**config.mk**
```make
export PLATFORM = ihp-sg13g2
export DESIGN_NAME = l2_tlb_plru_update
export DESIGN_NICKNAME = d
export VERILOG_FILES = /design/src/rtl/l2_tlb_pkg.sv /design/src/rtl/plru_tree4_next.sv /design/src/rtl/l2_tlb_plru_update.sv
export SDC_FILE = /design/constraint.sdc
export NUM_CORES = 1
export LEC_CHECK = 0
export ABC_AREA = 1
export ABC_CLOCK_PERIOD_IN_PS = 1200
export BUFFER_PORTS_ARGS = -buffer_cell sg13g2_buf_2
export CELL_PAD_IN_SITES_DETAIL_PLACEMENT = 0
export CELL_PAD_IN_SITES_GLOBAL_PLACEMENT = 1
export CORE_ASPECT_RATIO = 1.25
export CORE_MARGIN = 22
export CORE_UTILIZATION = 40
export CTS_CLUSTER_SIZE = 8
export DETAILED_ROUTE_END_ITERATION = 6
export PLACE_DENSITY = 0.72
export SETUP_SLACK_MARGIN = 0.3
export SLEW_MARGIN = 20
export SYNTH_ARGS = -nofsm -noshare
export SYNTH_HDL_FRONTEND = slang
export SYNTH_SLANG_ARGS = --single-unit
```
**constraint.sdc**
```tcl
create_clock -name clk -period 1.2 [get_ports clk]
set_input_delay 0.24 -clock clk [delete_from_list [all_inputs] [get_ports clk]]
set_output_delay 0.24 -clock clk [all_outputs]
set_load 0.1 [all_outputs]
```
**src/rtl/l2_tlb_pkg.sv**
```systemverilog
// Shared L2 TLB replacement definitions: way count, PLRU tree width,
// sweep FSM encodings and the 4-way tree-PLRU touch rule.
package l2_tlb_pkg;

  localparam int L2_WAYS = 4;
  localparam int PLRU_W  = 4;
  localparam int WAY_W   = $clog2(L2_WAYS);

  localparam logic [0:0] PLRU_IDLE  = 1'b0;
  localparam logic [0:0] PLRU_SWEEP = 1'b1;

  // Tree layout is {n3, n2, n1, 1'b0}; victim way = {n1, n(2+n1)}.
  // A touch points every node on the path away from the touched way.
  function automatic logic [PLRU_W-1:0] plru_touch(
    input logic [PLRU_W-1:0] tree,
    input logic [WAY_W-1:0]  way
  );
    logic [PLRU_W-1:0] t;
    t    = tree;
    t[1] = ~way[1];
    if (way[1]) begin
      t[3] = ~way[0];
    end else begin
      t[2] = ~way[0];
    end
    t[0] = 1'b0;
    return t;
  endfunction

endpackage

```
**src/rtl/plru_tree4_next.sv**
```systemverilog
// Combinational 4-way tree-PLRU touch update, reusable by any 4-way structure.
// Zero latency; no flow control.
module plru_tree4_next
  import l2_tlb_pkg::*;
(
  input  logic [PLRU_W-1:0] tree_i,
  input  logic [WAY_W-1:0]  way_i,
  output logic [PLRU_W-1:0] tree_o
);

  assign tree_o = plru_touch(tree_i, way_i);

endmodule

```
**src/rtl/l2_tlb_plru_update.sv**
```systemverilog
// Per-set tree-PLRU keeper for the 4-way L2 TLB: applies touches, serves a set's
// tree one cycle after lookup, and clears every set with an NSETS-cycle sweep.
module l2_tlb_plru_update
  import l2_tlb_pkg::*;
#(
  parameter int NSETS = 32,
  parameter int IDX_W = 5
)
(
  input  logic             clk,
  input  logic             reset,
  input  logic             lookup_valid,
  input  logic [IDX_W-1:0] lookup_idx,
  output logic [3:0]       L2_plru_val,
  input  logic             touch_valid,
  input  logic [IDX_W-1:0] touch_idx,
  input  logic [1:0]       touch_way,
  input  logic             flush_req,
  output logic             flush_busy,
  output logic             flush_done
);

  // One extra counter bit so the terminal compare never aliases with set 0.
  localparam logic [IDX_W:0] CNT_LAST = (IDX_W+1)'(NSETS - 1);

  logic [NSETS-1:0]  n1_q, n1_d;
  logic [NSETS-1:0]  n2_q, n2_d;
  logic [NSETS-1:0]  n3_q, n3_d;
  logic [0:0]        state_q, state_d;
  logic [IDX_W:0]    cnt_q, cnt_d;
  logic [PLRU_W-1:0] plru_val_q, plru_val_d;

  logic              busy;
  logic              sweep_last;
  logic [IDX_W-1:0]  sweep_idx;
  logic              bypass_hit;
  logic [PLRU_W-1:0] touch_tree_cur;
  logic [PLRU_W-1:0] touch_tree_nxt;
  logic [PLRU_W-1:0] lookup_tree;

  assign busy       = (state_q == PLRU_SWEEP);
  assign sweep_last = (cnt_q == CNT_LAST);
  assign sweep_idx  = cnt_q[IDX_W-1:0];
  assign bypass_hit = touch_valid && (touch_idx == lookup_idx);

  assign touch_tree_cur = {n3_q[touch_idx], n2_q[touch_idx], n1_q[touch_idx], 1'b0};
  assign lookup_tree    = {n3_q[lookup_idx], n2_q[lookup_idx], n1_q[lookup_idx], 1'b0};

  plru_tree4_next u_tree_next (
    .tree_i (touch_tree_cur),
    .way_i  (touch_way),
    .tree_o (touch_tree_nxt)
  );

  always_comb begin
    n1_d       = n1_q;
    n2_d       = n2_q;
    n3_d       = n3_q;
    state_d    = state_q;
    cnt_d      = cnt_q;
    plru_val_d = plru_val_q;

    case (state_q)
      PLRU_IDLE: begin
        if (touch_valid) begin
          n1_d[touch_idx] = touch_tree_nxt[1];
          n2_d[touch_idx] = touch_tree_nxt[2];
          n3_d[touch_idx] = touch_tree_nxt[3];
        end
        if (flush_req) begin
          state_d = PLRU_SWEEP;
          cnt_d   = '0;
        end
      end
      PLRU_SWEEP: begin
        n1_d[sweep_idx] = 1'b0;
        n2_d[sweep_idx] = 1'b0;
        n3_d[sweep_idx] = 1'b0;
        if (sweep_last) begin
          state_d = PLRU_IDLE;
          cnt_d   = '0;
        end else begin
          cnt_d = cnt_q + 1'b1;
        end
      end
      default: begin
        state_d = PLRU_IDLE;
        cnt_d   = '0;
      end
    endcase

    // Mid-sweep the TLB holds nothing valid, so way 0 is a safe answer.
    if (lookup_valid) begin
      if (busy) begin
        plru_val_d = '0;
      end else if (bypass_hit) begin
        plru_val_d = touch_tree_nxt;
      end else begin
        plru_val_d = lookup_tree;
      end
    end
  end

  always_ff @(posedge clk) begin
    if (reset) begin
      n1_q       <= '0;
      n2_q       <= '0;
      n3_q       <= '0;
      state_q    <= PLRU_IDLE;
      cnt_q      <= '0;
      plru_val_q <= '0;
    end else begin
      n1_q       <= n1_d;
      n2_q       <= n2_d;
      n3_q       <= n3_d;
      state_q    <= state_d;
      cnt_q      <= cnt_d;
      plru_val_q <= plru_val_d;
    end
  end

  assign L2_plru_val = plru_val_q;
  assign flush_busy  = busy;
  assign flush_done  = busy && sweep_last;

endmodule
```
==> impl_results.html, run 1 <==
<table>
<tr><th>Metric</th><th>Value</th></tr>
<tr><th colspan="2">Status</th></tr>
<tr><td>Run status</td><td>complete, but fails checks</td></tr>
<tr><td>Failing checks</td><td>fanout limit, setup timing</td></tr>
<tr><th colspan="2">Critical path</th></tr>
<tr><td>Arrival @ worst endpoint</td><td>1.01 ns</td></tr>
<tr><td>Worst setup path category</td><td>flop to output pin</td></tr>
<tr><td>Critical Path Source Type</td><td>flop</td></tr>
<tr><td>Capturing element type of the critical path</td><td>output pin</td></tr>
<tr><td>Maximum fanout along the worst path</td><td>8</td></tr>
<tr><td>Worst endpoint required time</td><td>0.96 ns</td></tr>
<tr><th colspan="2">STA</th></tr>
<tr><td>FMAX</td><td>800 MHz</td></tr>
<tr><td>Count of endpoints failing hold in the final timing report</td><td>0</td></tr>
<tr><td>RSZ-0062 raised after global routing</td><td>yes</td></tr>
<tr><td>Pins over their slew limit</td><td>0</td></tr>
<tr><td>Transition time at the pin with the least slew margin</td><td>0.307 ns</td></tr>
<tr><td>Pins over their fanout limit</td><td>1</td></tr>
<tr><td>Period utilisation layout</td><td>1.04</td></tr>
<tr><td>Hold slack final</td><td>0.125 ns</td></tr>
<tr><td>Remaining max-slew budget at the tightest pin</td><td>0.878</td></tr>
<tr><td>Setup clock skew after layout</td><td>0.00522 ns</td></tr>
<tr><td>Setup Viol. Count Final</td><td>12</td></tr>
<tr><td>Sum of negative setup slack</td><td>-0.122 ns</td></tr>
<tr><td>Post-layout worst setup margin</td><td>-0.0499 ns</td></tr>
<tr><td>Clock period minus worst slack</td><td>1.25 ns</td></tr>
<tr><th colspan="2">Place</th></tr>
<tr><td>Area of placed instances</td><td>0.0157 mm2</td></tr>
<tr><td>HPWL reported at the end of detailed placement</td><td>26.2 mm</td></tr>
<tr><td>Worst setup slack after placement</td><td>-0.392 ns</td></tr>
<tr><td>Count of buffers inserted at the top-level ports</td><td>21</td></tr>
<tr><td>GPL Wtd Cong</td><td>0.481</td></tr>
<tr><th colspan="2">Power and ir drop</th></tr>
<tr><td>Overall power consumption</td><td>0.00912 W</td></tr>
<tr><td>P_leak</td><td>979 nW</td></tr>
<tr><td>Power Dens Cells</td><td>494 mW/mm2</td></tr>
<tr><td>Peak supply drop</td><td>15.9 mV</td></tr>
<tr><th colspan="2">Floorplan</th></tr>
<tr><td>Site Rows</td><td>53</td></tr>
<tr><td>Die H</td><td>245 um</td></tr>
<tr><td>Total die area</td><td>0.0502 mm2</td></tr>
<tr><td>Tap cells</td><td>0</td></tr>
<tr><td>Initial Utilization</td><td>0.402</td></tr>
<tr><td>Core outline area</td><td>0.0322 mm2</td></tr>
<tr><td>DIE WIDTH</td><td>205 um</td></tr>
<tr><td>Count of pins on the block boundary</td><td>23</td></tr>
<tr><th colspan="2">Cells and area</th></tr>
<tr><td>Relative area change from synthesis to final layout</td><td>42.5%</td></tr>
<tr><td>Antenna fix cells</td><td>0</td></tr>
<tr><td>Number of nets at the end of the flow</td><td>1,307</td></tr>
<tr><td>Ratio of cells with drive above 1 in the final layout</td><td>0.403</td></tr>
<tr><td>Post-route cell area</td><td>0.0184 mm2</td></tr>
<tr><th colspan="2">Routing</th></tr>
<tr><td>Vias after detailed routing</td><td>7,277</td></tr>
<tr><td>Metal2 Routed Length</td><td>19.3 mm</td></tr>
<tr><td>Routed wl Metal3</td><td>13.9 mm</td></tr>
<tr><td>Detailed-route DRC error count</td><td>0</td></tr>
<tr><td>Routed wire length on Metal4</td><td>1.44 mm</td></tr>
<tr><td>Number of search-and-repair iterations in the first detailed-routing pass</td><td>5</td></tr>
<tr><td>Total Wirelength</td><td>34.6 mm</td></tr>
<tr><td>Antenna Violating Nets Remaining</td><td>0</td></tr>
<tr><td>Average detailed-routed wire length per instance</td><td>26.6 um</td></tr>
<tr><td>Drt first-iter violations</td><td>526</td></tr>
<tr><td>Routed vias/inst</td><td>5.58</td></tr>
<tr><th colspan="2">GRT</th></tr>
<tr><td>Antenna violations before repair</td><td>0</td></tr>
<tr><td>Via count of the first global-routing pass</td><td>7,194</td></tr>
<tr><td>Global-route wire length before repair</td><td>51.4 mm</td></tr>
<tr><td>Global-route usage over all layers</td><td>0.0917</td></tr>
<tr><td>Pin count of the biggest net entering global routing</td><td>17</td></tr>
<tr><td>Total grt overflow</td><td>0</td></tr>
<tr><th colspan="2">Clocking</th></tr>
<tr><td>Post-CTS clock slew at the launch and capture registers of the worst setup and hold paths</td><td>0.03 ns</td></tr>
<tr><td>Clock latency of the later-clocked register in the worst-skew pair</td><td>0.31 ns</td></tr>
<tr><td>CTS tree</td><td>built</td></tr>
<tr><td>Clock net sink count</td><td>106</td></tr>
<tr><td>Total clock buffers created by CTS</td><td>17</td></tr>
<tr><td>Htree depth</td><td>4</td></tr>
<tr><td>Maximum buffer depth of the clock tree</td><td>2</td></tr>
<tr><td>Clock Root Buffer</td><td>sg13g2_buf_8</td></tr>
<tr><th colspan="2">Synth</th></tr>
<tr><td>Most used DFF post-synth</td><td>sg13g2_dfrbpq_1</td></tr>
<tr><td>Post-Syn Area per Cell</td><td>13.7 um2</td></tr>
<tr><td>Fraction of the yosys area taken by sequential cells</td><td>0.401</td></tr>
<tr><td>Flip-flop and latch count after synthesis</td><td>106</td></tr>
<tr><td>Gate count after technology mapping</td><td>944</td></tr>
<tr><td>Synth Warn #</td><td>1</td></tr>
<tr><td>Unique masters post-synth</td><td>30</td></tr>
<tr><td>Synth Cell Area</td><td>0.0129 mm2</td></tr>
<tr><th colspan="2">Run</th></tr>
<tr><td>Number of max-cap violations</td><td>0</td></tr>
<tr><th colspan="2">Hold path</th></tr>
<tr><td>Hold/Removal Path Class</td><td>input port to flop</td></tr>
</table>
-- cell usage after synthesis, drive strengths merged (2+ instances only) --
master | count | area share
nand3b | 5 | 0.0049
nor3 | 19 | 0.014
a22oi | 15 | 0.013
a21oi | 159 | 0.14
nand3 | 65 | 0.046
xnor2 | 2 | 0.0022
o21ai | 27 | 0.019
nand2 | 325 | 0.20
nor2 | 76 | 0.047
nand2b | 8 | 0.0056
nor2b | 13 | 0.0091
buf | 53 | 0.063
dfrbpq | 106 | 0.40
a221oi | 2 | 0.0022
inv | 63 | 0.031
a21o | 3 | 0.0029
-- state kept, by name (all words and copies together) (netlist names) --
signal	count
cnt_q	6
n2_q	32
flush_busy	1
n1_q	32
n3_q	32
L2_plru_val	3
-- cell type report --
class                           count  area [um2]
Fill cell                        1870       13800
Multi-Input combinational cell    720        7290
Sequential cell                   106        5240
Timing Repair Buffer              275        3830
Clock buffer                       26         815
Tie cell                          107         777
Inverter                           63         468
Clock inverter                      6        32.7
-- timing repair --
action                                 4_1_cts  5_1_grt
pin swaps                                   56       77
endpoints found under the hold margin        0        0
gates resized for setup                    135      112
setup endpoints to repair                  108      104
hold buffers                                 0        0
setup buffers                               20       32
-- through the flow --
stage,instances,util
2_1_floorplan,1049,-
3_3_place_gp,1219,0.488
3_5_place_dp,1219,0.488
4_1_cts,1271,0.546
5_1_grt,1303,0.573
6_report,1303,0.573
-- logic make-up after synthesis --
family                    count (synthesis)  share of synthesized area
buffers and inverters                   116                     0.0943
DFF                                     106                      0.401
AOI/OAI and AO/OA                       206                      0.173
other                                     2                    0.00112
xor gates and xnor gates                  3                    0.00336
and+or+nand+nor                         511                      0.327
-- routing by layer --
| metal | share of wire | GRT usage |
|---|---|---|
| Metal2 | 0.56 | 0.245 |
| Metal3 | 0.40 | 0.132 |
| Metal4 | 0.042 | 0.00104 |
| Metal5 | 0 | 0 |
-- final timing paths --
kind | from | to | slack [ns] | cells after the start
worst min register to register | cnt_q[5]$_SDFFE_PP0P_ | cnt_q[5]$_SDFFE_PP0P_ | 0.29 | 2
worst min-delay path | flush_req | cnt_q[5]$_SDFFE_PP0P_ | 0.13 | 2
worst max-delay path | cnt_q[2]$_SDFFE_PP0P_ | flush_done | -0.05 | 5
worst max register to register | n3_q[26]$_SDFFE_PP0P_ | n3_q[19]$_SDFFE_PP0P_ | 0.02 | 13
-- critical path: stages (launching register included) --
cell	delay (ns)
sg13g2_dfrbpq_2	0.22
sg13g2_inv_8	0.05
sg13g2_nor2_2	0.08
sg13g2_nand2_2	0.06
sg13g2_nor3_2	0.16
sg13g2_buf_16	0.14
-- where the power goes --
group          total [W]  switching [W]  internal (W)
logic            0.00102       0.000560      0.000457
clock network    0.00327        0.00117       0.00210
registers        0.00484      0.0000154       0.00482
total            0.00912        0.00174       0.00738
-- layout by cell type (no fill, tap or decap), drive strengths merged, types with 5 or more instances in the layout --
cell,n
a21oi,159
dfrbpq,106
buf,301
a22oi,15
nor2b,13
nand3,65
nand3b,5
nor2,76
inv,69
o21ai,27
nand2,325
tiehi,106
nand2b,8
nor3,19
Power figures use the tool's default switching activity.
==> inputs of run 2 (changes only) <==
REMOVE_ABC_BUFFERS = 1   (was not set)
==> run 2 against run 1 <==
Net effect: the flow still finishes with violations (fanout limit, setup timing); final area fell by 2.7%; routed wire length shrank 1.4%; sequential share of layout area is 0.86 points higher; die area stayed put; clock power fell by 6.1%; non-clock buffer count grew 4; register-to-register slack worse by 0.13 ns; sequential power about the same; power down 2.8%; maximum frequency shrank 4.6%; via count is 1.5% higher; clock skew grew 0.0084 ns; critical path type is now flop to flop; largest cell class unchanged.
==> impl_results.html, run 2 (same netlist as run 1, synthesis figures left out) <==
<table>
<tr><th>Metric</th><th>Value</th></tr>
<tr><th colspan="2">Floorplan</th></tr>
<tr><td>Initial Utilization</td><td>0.402 (unchanged)</td></tr>
<tr><td>Total die area</td><td>0.0502 mm2 (unchanged)</td></tr>
<tr><td>Site Rows</td><td>53 (unchanged)</td></tr>
<tr><td>Tap cells</td><td>0 (unchanged)</td></tr>
<tr><td>Core outline area</td><td>0.0322 mm2 (unchanged)</td></tr>
<tr><td>Die H</td><td>245 um (unchanged)</td></tr>
<tr><td>Count of pins on the block boundary</td><td>23 (unchanged)</td></tr>
<tr><td>DIE WIDTH</td><td>205 um (unchanged)</td></tr>
<tr><th colspan="2">GRT</th></tr>
<tr><td>Global-route wire length before repair</td><td>50.7 mm (was 51.4 mm)</td></tr>
<tr><td>Antenna violations before repair</td><td>0 (unchanged)</td></tr>
<tr><td>Via count of the first global-routing pass</td><td>7,397 (was 7,194)</td></tr>
<tr><td>Total grt overflow</td><td>0 (unchanged)</td></tr>
<tr><td>Global-route usage over all layers</td><td>0.0890 (was 0.0917)</td></tr>
<tr><td>Pin count of the biggest net entering global routing</td><td>17 (unchanged)</td></tr>
<tr><th colspan="2">Critical path</th></tr>
<tr><td>Maximum fanout along the worst path</td><td>2 (was 8)</td></tr>
<tr><td>Critical path cell sequence</td><td>nand2_2 &gt; nor2_2 &gt; buf_1 &gt; buf_1 &gt; buf_1 &gt; buf_1 &gt; buf_1 &gt; buf_1 &gt; buf_1 &gt; buf_1 &gt; buf_1 &gt; a21o_1 &gt; a21o_1 &gt; a21oi_2 (was inv_8 &gt; nor2_2 &gt; nand2_2 &gt; nor3_2 &gt; buf_16)</td></tr>
<tr><td>Sum of buffers and inverters on the critical path</td><td>9 (was 2)</td></tr>
<tr><td>Worst endpoint required time</td><td>1.38 ns (was 0.96 ns)</td></tr>
<tr><td>Critical Path Source Type</td><td>flop (unchanged)</td></tr>
<tr><td>Worst setup path category</td><td>flop to flop (was flop to output pin)</td></tr>
<tr><td>Arrival @ worst endpoint</td><td>1.49 ns (was 1.01 ns)</td></tr>
<tr><td>Delay of the slowest cell on the worst path</td><td>0.19 ns (was 0.22 ns)</td></tr>
<tr><td>Most used cell along the critical path</td><td>sg13g2_buf_1</td></tr>
<tr><td>Capturing element type of the critical path</td><td>flop (was output pin)</td></tr>
<tr><td>Top Family by Delay on Critical Path</td><td>buffers and inverters (was simple AND/OR/NAND/NOR gates)</td></tr>
<tr><td>Worst path slowest cell</td><td>sg13g2_dfrbpq_1 (was sg13g2_dfrbpq_2)</td></tr>
<tr><th colspan="2">Cells and area</th></tr>
<tr><td>Number of nets at the end of the flow</td><td>1,311 (was 1,307)</td></tr>
<tr><td>Register area</td><td>0.00525 mm2 (was 0.00524 mm2)</td></tr>
<tr><td>Leading cell type in the layout, fill and taps excluded</td><td>sg13g2_nand2_1 (unchanged)</td></tr>
<tr><td>Antenna fix cells</td><td>0 (unchanged)</td></tr>
<tr><td>Filler Cells Inserted</td><td>1,879 (was 1,870)</td></tr>
<tr><td>Multi-input gate area in the final layout</td><td>0.00714 mm2 (was 0.00729 mm2)</td></tr>
<tr><td>Top flop regs</td><td>n1_q (32), n2_q (32), n3_q (32) (unchanged)</td></tr>
<tr><td>Ratio of cells with drive above 1 in the final layout</td><td>0.380 (was 0.403)</td></tr>
<tr><td>Highest-count cells in the layout ignoring fill and taps</td><td>204 x sg13g2_nand2_1, 143 x sg13g2_buf_1, 121 x sg13g2_nand2_2 (was 180 x sg13g2_nand2_1, 146 x sg13g2_buf_1, 145 x sg13g2_nand2_2)</td></tr>
<tr><td>Relative area change from synthesis to final layout</td><td>38.6% (was 42.5%)</td></tr>
<tr><th colspan="2">STA</th></tr>
<tr><td>Pins over their slew limit</td><td>0 (unchanged)</td></tr>
<tr><td>Setup clock skew after layout</td><td>0.0136 ns (was 0.00522 ns)</td></tr>
<tr><td>Post-layout worst setup margin</td><td>-0.110 ns (was -0.0499 ns)</td></tr>
<tr><td>Clock period minus worst slack</td><td>1.31 ns (was 1.25 ns)</td></tr>
<tr><td>Remaining max-slew budget at the tightest pin</td><td>0.881 (was 0.878)</td></tr>
<tr><td>FMAX</td><td>763 MHz (was 800 MHz)</td></tr>
<tr><td>Hold slack final</td><td>0.108 ns (was 0.125 ns)</td></tr>
<tr><td>RSZ-0062 raised after global routing</td><td>yes (unchanged)</td></tr>
<tr><td>Transition time at the pin with the least slew margin</td><td>0.298 ns (was 0.307 ns)</td></tr>
<tr><td>Period utilisation layout</td><td>1.09 (was 1.04)</td></tr>
<tr><td>Sum of negative setup slack</td><td>-0.189 ns (was -0.122 ns)</td></tr>
<tr><td>Pins over their fanout limit</td><td>1 (unchanged)</td></tr>
<tr><td>Setup Viol. Count Final</td><td>3 (was 12)</td></tr>
<tr><td>Count of endpoints failing hold in the final timing report</td><td>0 (unchanged)</td></tr>
<tr><th colspan="2">Place</th></tr>
<tr><td>Count of buffers inserted at the top-level ports</td><td>21 (unchanged)</td></tr>
<tr><td>GPL Wtd Cong</td><td>0.513 (was 0.481)</td></tr>
<tr><td>HPWL reported at the end of detailed placement</td><td>26.5 mm (was 26.2 mm)</td></tr>
<tr><td>Worst setup slack after placement</td><td>-0.353 ns (was -0.392 ns)</td></tr>
<tr><th colspan="2">Hold path</th></tr>
<tr><td>Hold/Removal Path Class</td><td>input port to flop (unchanged)</td></tr>
<tr><th colspan="2">Routing</th></tr>
<tr><td>Vias after detailed routing</td><td>7,388 (was 7,277)</td></tr>
<tr><td>Drt first-iter violations</td><td>350 (was 526)</td></tr>
<tr><td>Number of search-and-repair iterations in the first detailed-routing pass</td><td>5 (unchanged)</td></tr>
<tr><td>Detailed-route DRC error count</td><td>0 (unchanged)</td></tr>
<tr><td>Routed vias/inst</td><td>5.69 (was 5.58)</td></tr>
<tr><td>Average detailed-routed wire length per instance</td><td>26.3 um (was 26.6 um)</td></tr>
<tr><td>Total Wirelength</td><td>34.1 mm (was 34.6 mm)</td></tr>
<tr><td>Antenna Violating Nets Remaining</td><td>0 (unchanged)</td></tr>
<tr><th colspan="2">Power and ir drop</th></tr>
<tr><td>P_leak</td><td>999 nW (was 979 nW)</td></tr>
<tr><td>Flop pwr share</td><td>0.546 (was 0.530)</td></tr>
<tr><td>Share of total power consumed by net switching</td><td>0.183 (was 0.191)</td></tr>
<tr><td>Power Dens Cells</td><td>494 mW/mm2 (about the same)</td></tr>
<tr><td>Clock share of power</td><td>0.347 (was 0.358)</td></tr>
<tr><td>Int Pwr</td><td>0.00724 W (was 0.00738 W)</td></tr>
<tr><td>Peak supply drop</td><td>5.30 mV (was 15.9 mV)</td></tr>
<tr><td>Combinational Power Share</td><td>0.107 (was 0.111)</td></tr>
<tr><td>Switching component of the power</td><td>0.00162 W (was 0.00174 W)</td></tr>
<tr><th colspan="2">Clocking</th></tr>
<tr><td>Number of buffers added to fix hold violations after cts</td><td>0 (unchanged)</td></tr>
<tr><td>Clock net sink count</td><td>106 (unchanged)</td></tr>
<tr><td>Clock latency of the later-clocked register in the worst-skew pair</td><td>0.31 ns (about the same)</td></tr>
<tr><td>Total clock buffers created by CTS</td><td>17 (unchanged)</td></tr>
<tr><td>Post-CTS clock slew at the launch and capture registers of the worst setup and hold paths</td><td>0.03 ns (about the same)</td></tr>
<tr><td>Clock Root Buffer</td><td>sg13g2_buf_8 (unchanged)</td></tr>
<tr><td>Htree depth</td><td>4 (unchanged)</td></tr>
<tr><td>Maximum buffer depth of the clock tree</td><td>2 (unchanged)</td></tr>
<tr><td>CTS tree</td><td>built (unchanged)</td></tr>
<tr><th colspan="2">Status</th></tr>
<tr><td>Failing checks</td><td>fanout limit, setup timing (unchanged)</td></tr>
<tr><td>Run status</td><td>complete, but fails checks (unchanged)</td></tr>
<tr><th colspan="2">Run</th></tr>
<tr><td>Number of max-cap violations</td><td>0 (unchanged)</td></tr>
</table>
-- run 2: cell count changes in the layout (fill, tap and decap cells not counted), sizes merged --
cell,change
buf,-5
-- run 2: per-stage QoR --
stage,util,total power (W),instance area (um2),cells
floorplan,-,0.00517,12900,996
finish,0.557,0.00886,17900,1298
detailed placement,0.474,0.00562,15300,1224
CTS,0.524,0.00881,16900,1271
global placement,0.474,0.00562,15300,1224
global route,0.557,0.00911,17900,1298
-- run 2: power by group through the flow --
stage	Clock [W]	Sequential [W]	Combinational (W)
finish	0.00307	0.00484	0.000949
detailed placement	0	0.00488	0.000749
floorplan	0	0.00490	0.000273
global placement	0	0.00488	0.000747
CTS	0.00314	0.00483	0.000836
global route	0.00326	0.00484	0.00101
-- run 2: area by class of cell --
class	count	share of cell area
multi-input combinational	720	0.398
clock buffer	17	0.0418
inverter	63	0.0237
sequential	106	0.293
clock inverter	6	0.00182
tie	107	0.0433
timing repair buffer	279	0.199
-- run 2: final timing paths --
| kind | slack (ns) | endpoint | cells past startpoint | from |
|---|---|---|---|---|
| worst max-delay path | -0.11 | cnt_q[4]$_SDFFE_PP0P_ | 14 | cnt_q[1]$_SDFFE_PP0P_ |
| worst min-delay path | 0.11 | cnt_q[5]$_SDFFE_PP0P_ | 2 | flush_req |
| worst max register to register | -0.11 | cnt_q[4]$_SDFFE_PP0P_ | 14 | cnt_q[1]$_SDFFE_PP0P_ |
| worst min register to register | 0.29 | cnt_q[5]$_SDFFE_PP0P_ | 2 | cnt_q[5]$_SDFFE_PP0P_ |
-- run 2: metal layers --
metal / share of wire / GRT usage / wire [um] / vias up
Metal1: - / - / - / 3760
Metal4: 0.041 / 0.000173 / 1410 / 5
Metal3: 0.41 / 0.137 / 14100 / 222
Metal5: 0.00088 / 0 / 30 / -
Metal2: 0.54 / 0.228 / 18600 / 3401
-- run 2: what timing repair did --
| action | CTS | global route |
|---|---|---|
| pin swaps | 23 | 82 |
| setup buffers | 24 | 27 |
| endpoints found under the setup margin | 109 | 108 |
| resized for setup | 120 | 154 |
==> inputs of run 3 (changes only) <==
CTS_BUF_LIST = sg13g2_buf_8   (was not set)
==> run 3 against run 2 <==
Net effect: the flow still finishes with violations (fanout limit, setup timing); cell count is 0.62% lower; sequential cell count is the same; clock power fell by 36%; worst hold slack gained 0.062 ns; die area stayed put; global-route usage is 0.079 points higher; clock-buffer cell count unchanged.
==> impl_results.html, run 3 (same netlist as run 1, synthesis figures left out) <==
<table>
<tr><th>Metric</th><th>Value</th></tr>
<tr><th colspan="2">Status</th></tr>
<tr><td>Run status</td><td>complete, but fails checks (unchanged)</td></tr>
<tr><td>Failing checks</td><td>fanout limit, setup timing (unchanged)</td></tr>
<tr><th colspan="2">Power and ir drop</th></tr>
<tr><td>Peak supply drop</td><td>3.50 mV (was 5.30 mV)</td></tr>
<tr><td>P_leak</td><td>1010 nW (was 999 nW)</td></tr>
<tr><td>Power Dens Cells</td><td>441 mW/mm2 (was 494 mW/mm2)</td></tr>
<tr><th colspan="2">Floorplan</th></tr>
<tr><td>Core outline area</td><td>0.0322 mm2 (unchanged)</td></tr>
<tr><td>Die H</td><td>245 um (unchanged)</td></tr>
<tr><td>Total die area</td><td>0.0502 mm2 (unchanged)</td></tr>
<tr><td>DIE WIDTH</td><td>205 um (unchanged)</td></tr>
<tr><td>Initial Utilization</td><td>0.402 (unchanged)</td></tr>
<tr><td>Count of pins on the block boundary</td><td>23 (unchanged)</td></tr>
<tr><td>Tap cells</td><td>0 (unchanged)</td></tr>
<tr><td>Site Rows</td><td>53 (unchanged)</td></tr>
<tr><th colspan="2">STA</th></tr>
<tr><td>Remaining max-slew budget at the tightest pin</td><td>0.882 (was 0.881)</td></tr>
<tr><td>Count of endpoints failing hold in the final timing report</td><td>0 (unchanged)</td></tr>
<tr><td>Clock period minus worst slack</td><td>1.29 ns (was 1.31 ns)</td></tr>
<tr><td>Period utilisation layout</td><td>1.07 (was 1.09)</td></tr>
<tr><td>Setup Viol. Count Final</td><td>4 (was 3)</td></tr>
<tr><td>Transition time at the pin with the least slew margin</td><td>0.296 ns (was 0.298 ns)</td></tr>
<tr><td>Pins over their fanout limit</td><td>1 (unchanged)</td></tr>
<tr><td>Pins over their slew limit</td><td>0 (unchanged)</td></tr>
<tr><td>FMAX</td><td>778 MHz (was 763 MHz)</td></tr>
<tr><td>Setup clock skew after layout</td><td>0.00762 ns (was 0.0136 ns)</td></tr>
<tr><td>RSZ-0062 raised after global routing</td><td>yes (unchanged)</td></tr>
<tr><td>Post-layout worst setup margin</td><td>-0.0861 ns (was -0.110 ns)</td></tr>
<tr><th colspan="2">Cells and area</th></tr>
<tr><td>Number of nets at the end of the flow</td><td>1,303 (was 1,311)</td></tr>
<tr><td>Leading cell type in the layout, fill and taps excluded</td><td>sg13g2_nand2_1 (unchanged)</td></tr>
<tr><td>Ratio of cells with drive above 1 in the final layout</td><td>0.381 (was 0.380)</td></tr>
<tr><td>Relative area change from synthesis to final layout</td><td>35.4% (was 38.6%)</td></tr>
<tr><td>Utilization of the core after routing</td><td>0.544 (was 0.557)</td></tr>
<tr><td>Antenna fix cells</td><td>0 (unchanged)</td></tr>
<tr><td>Multi-input gate area in the final layout</td><td>0.00715 mm2 (was 0.00714 mm2)</td></tr>
<tr><td>Post-route cell area</td><td>0.0175 mm2 (was 0.0179 mm2)</td></tr>
<tr><td>Register area</td><td>0.00523 mm2 (was 0.00525 mm2)</td></tr>
<tr><td>Filler Cells Inserted</td><td>1,927 (was 1,879)</td></tr>
<tr><td>Top flop regs</td><td>n1_q (32), n2_q (32), n3_q (32) (unchanged)</td></tr>
<tr><td>Highest-count cells in the layout ignoring fill and taps</td><td>200 x sg13g2_nand2_1, 131 x sg13g2_buf_1, 125 x sg13g2_nand2_2 (was 204 x sg13g2_nand2_1, 143 x sg13g2_buf_1, 121 x sg13g2_nand2_2)</td></tr>
<tr><th colspan="2">Place</th></tr>
<tr><td>GPL Wtd Cong</td><td>0.513 (unchanged)</td></tr>
<tr><td>Area of placed instances</td><td>0.0153 mm2 (unchanged)</td></tr>
<tr><td>HPWL reported at the end of detailed placement</td><td>26.5 mm (unchanged)</td></tr>
<tr><td>Count of buffers inserted at the top-level ports</td><td>21 (unchanged)</td></tr>
<tr><th colspan="2">Critical path</th></tr>
<tr><td>Sum of buffers and inverters on the critical path</td><td>8 (was 9)</td></tr>
<tr><td>Arrival @ worst endpoint</td><td>1.40 ns (was 1.49 ns)</td></tr>
<tr><td>Worst path slowest cell</td><td>sg13g2_dfrbpq_1 (unchanged)</td></tr>
<tr><td>Critical Path Source Type</td><td>flop (unchanged)</td></tr>
<tr><td>Maximum fanout along the worst path</td><td>2 (unchanged)</td></tr>
<tr><td>Most used cell along the critical path</td><td>sg13g2_buf_2 (was sg13g2_buf_1)</td></tr>
<tr><td>Top Family by Delay on Critical Path</td><td>buffers and inverters (unchanged)</td></tr>
<tr><td>Capturing element type of the critical path</td><td>flop (unchanged)</td></tr>
<tr><td>Worst endpoint required time</td><td>1.32 ns (was 1.38 ns)</td></tr>
<tr><td>Depth of the worst register-to-register path</td><td>13 (was 14)</td></tr>
<tr><td>Critical path cell sequence</td><td>nand2_2 &gt; nor2_2 &gt; buf_1 &gt; buf_1 &gt; buf_1 &gt; buf_2 &gt; buf_2 &gt; buf_2 &gt; buf_2 &gt; buf_2 &gt; a21o_1 &gt; a21o_1 &gt; a21oi_2 (was nand2_2 &gt; nor2_2 &gt; buf_1 &gt; buf_1 &gt; buf_1 &gt; buf_1 &gt; buf_1 &gt; buf_1 &gt; buf_1 &gt; buf_1 &gt; buf_1 &gt; a21o_1 &gt; a21o_1 &gt; a21oi_2)</td></tr>
<tr><td>Delay of the slowest cell on the worst path</td><td>0.19 ns (about the same)</td></tr>
<tr><td>Worst setup path category</td><td>flop to flop (unchanged)</td></tr>
<tr><td>Total number of cells along the worst setup path</td><td>13 (was 14)</td></tr>
<tr><th colspan="2">Clocking</th></tr>
<tr><td>Maximum buffer depth of the clock tree</td><td>2 (unchanged)</td></tr>
<tr><td>Clock latency of the later-clocked register in the worst-skew pair</td><td>0.24 ns (was 0.31 ns)</td></tr>
<tr><td>Clock net sink count</td><td>106 (unchanged)</td></tr>
<tr><td>Total clock buffers created by CTS</td><td>17 (unchanged)</td></tr>
<tr><td>Clock Root Buffer</td><td>sg13g2_buf_8 (unchanged)</td></tr>
<tr><td>Htree depth</td><td>4 (unchanged)</td></tr>
<tr><td>Post-CTS clock slew at the launch and capture registers of the worst setup and hold paths</td><td>0.03 ns (about the same)</td></tr>
<tr><td>Number of buffers added to fix hold violations after cts</td><td>0 (unchanged)</td></tr>
<tr><td>CTS tree</td><td>built (unchanged)</td></tr>
<tr><th colspan="2">Routing</th></tr>
<tr><td>Average detailed-routed wire length per instance</td><td>26.4 um (was 26.3 um)</td></tr>
<tr><td>Detailed-route DRC error count</td><td>0 (unchanged)</td></tr>
<tr><td>Metal2 Routed Length</td><td>18.7 mm (was 18.6 mm)</td></tr>
<tr><td>Number of search-and-repair iterations in the first detailed-routing pass</td><td>4 (was 5)</td></tr>
<tr><td>Vias after detailed routing</td><td>7,299 (was 7,388)</td></tr>
<tr><td>Total Wirelength</td><td>34.0 mm (was 34.1 mm)</td></tr>
<tr><td>Routed wl Metal3</td><td>14.0 mm (was 14.1 mm)</td></tr>
<tr><td>Antenna Violating Nets Remaining</td><td>0 (unchanged)</td></tr>
<tr><td>Routed vias/inst</td><td>5.66 (was 5.69)</td></tr>
<tr><td>Routed wire length on Metal4</td><td>1.31 mm (was 1.41 mm)</td></tr>
<tr><td>Drt first-iter violations</td><td>419 (was 350)</td></tr>
<tr><th colspan="2">Hold path</th></tr>
<tr><td>Hold/Removal Path Class</td><td>input port to flop (unchanged)</td></tr>
<tr><td>Cell depth of the worst min-delay path</td><td>2 (unchanged)</td></tr>
<tr><th colspan="2">GRT</th></tr>
<tr><td>Global-route wire length before repair</td><td>51.1 mm (was 50.7 mm)</td></tr>
<tr><td>Total grt overflow</td><td>0 (unchanged)</td></tr>
<tr><td>Antenna violations before repair</td><td>0 (unchanged)</td></tr>
<tr><td>Via count of the first global-routing pass</td><td>7,489 (was 7,397)</td></tr>
<tr><td>Pin count of the biggest net entering global routing</td><td>17 (unchanged)</td></tr>
<tr><td>Global-route usage over all layers</td><td>0.0898 (was 0.0890)</td></tr>
<tr><th colspan="2">Run</th></tr>
<tr><td>Number of max-cap violations</td><td>0 (unchanged)</td></tr>
</table>
[run 3: cell count changes in the layout (fill, tap and decap cells not counted), moves of 10 or more]
| cell | delta |
|---|---|
| sg13g2_buf_16 | -17 |
| sg13g2_buf_8 | +18 |
| sg13g2_dfrbpq_1 | +10 |
| sg13g2_buf_1 | -12 |
| sg13g2_dfrbpq_2 | -10 |
[run 3: worst reg2reg max path: cells and delay by family, from the launching register on]
kind,cells,stage delay [ns]
flops,1,0.19
buf+inv,8,0.56
simple gates,2,0.13
compound gates,3,0.28
[run 3: what timing repair did]
item / CTS / global route
pin swaps: 75 / 41
setup endpoints to repair: 109 / 108
setup buffers: 32 / 11
resized for setup: 176 / 100
gates cloned: 0 / 0
[run 3: power by group]
| part | switching (W) | internal, W | total (W) |
|---|---|---|---|
| registers | 0.0000164 | 0.00481 | 0.00483 |
| logic | 0.000541 | 0.000406 | 0.000947 |
| clock network | 0.000906 | 0.00105 | 0.00196 |
[run 3: final cells by class]
cell class	instances	share of cell area
multi-input cells	720	0.408
flip-flops and latches	106	0.299
tie cells	107	0.0443
clock inverters	6	0.00186
repair buffers	271	0.200
clock buffers	17	0.0229
inverters	63	0.0247
[run 3: layer usage]
| metal | share of wire | global-route usage | vias to the layer above |
|---|---|---|---|
| Metal1 | - | - | 3752 |
| Metal3 | 0.41 | 0.138 | 177 |
| Metal2 | 0.55 | 0.230 | 3370 |
| Metal5 | 0 | 0 | - |
| Metal4 | 0.038 | 0.00113 | 0 |
[run 3: path summary, 6_finish.rpt]
kind                               from  slack, ns                    end
setup / recovery  cnt_q[1]$_SDFFE_PP0P_      -0.09  cnt_q[4]$_SDFFE_PP0P_
hold / removal                flush_req       0.17  cnt_q[5]$_SDFFE_PP0P_
setup reg to reg  cnt_q[1]$_SDFFE_PP0P_      -0.09  cnt_q[4]$_SDFFE_PP0P_
hold reg to reg   cnt_q[5]$_SDFFE_PP0P_       0.30  cnt_q[5]$_SDFFE_PP0P_
[run 3: metrics by stage]
step                      power (W)  setup WS (ns)  setup TNS [ns]  std cells  hold WS, ns
after floorplan             0.00517         -0.758          -12.68        996        0.258
after global placement      0.00562         -0.353          -24.05       1224        0.272
after detailed placement    0.00562         -0.353          -24.66       1224        0.280
after CTS                   0.00774         0.0191               0       1279        0.146
after global routing        0.00797         -0.165           -2.18       1290        0.146
final                       0.00773        -0.0861          -0.108       1290        0.169
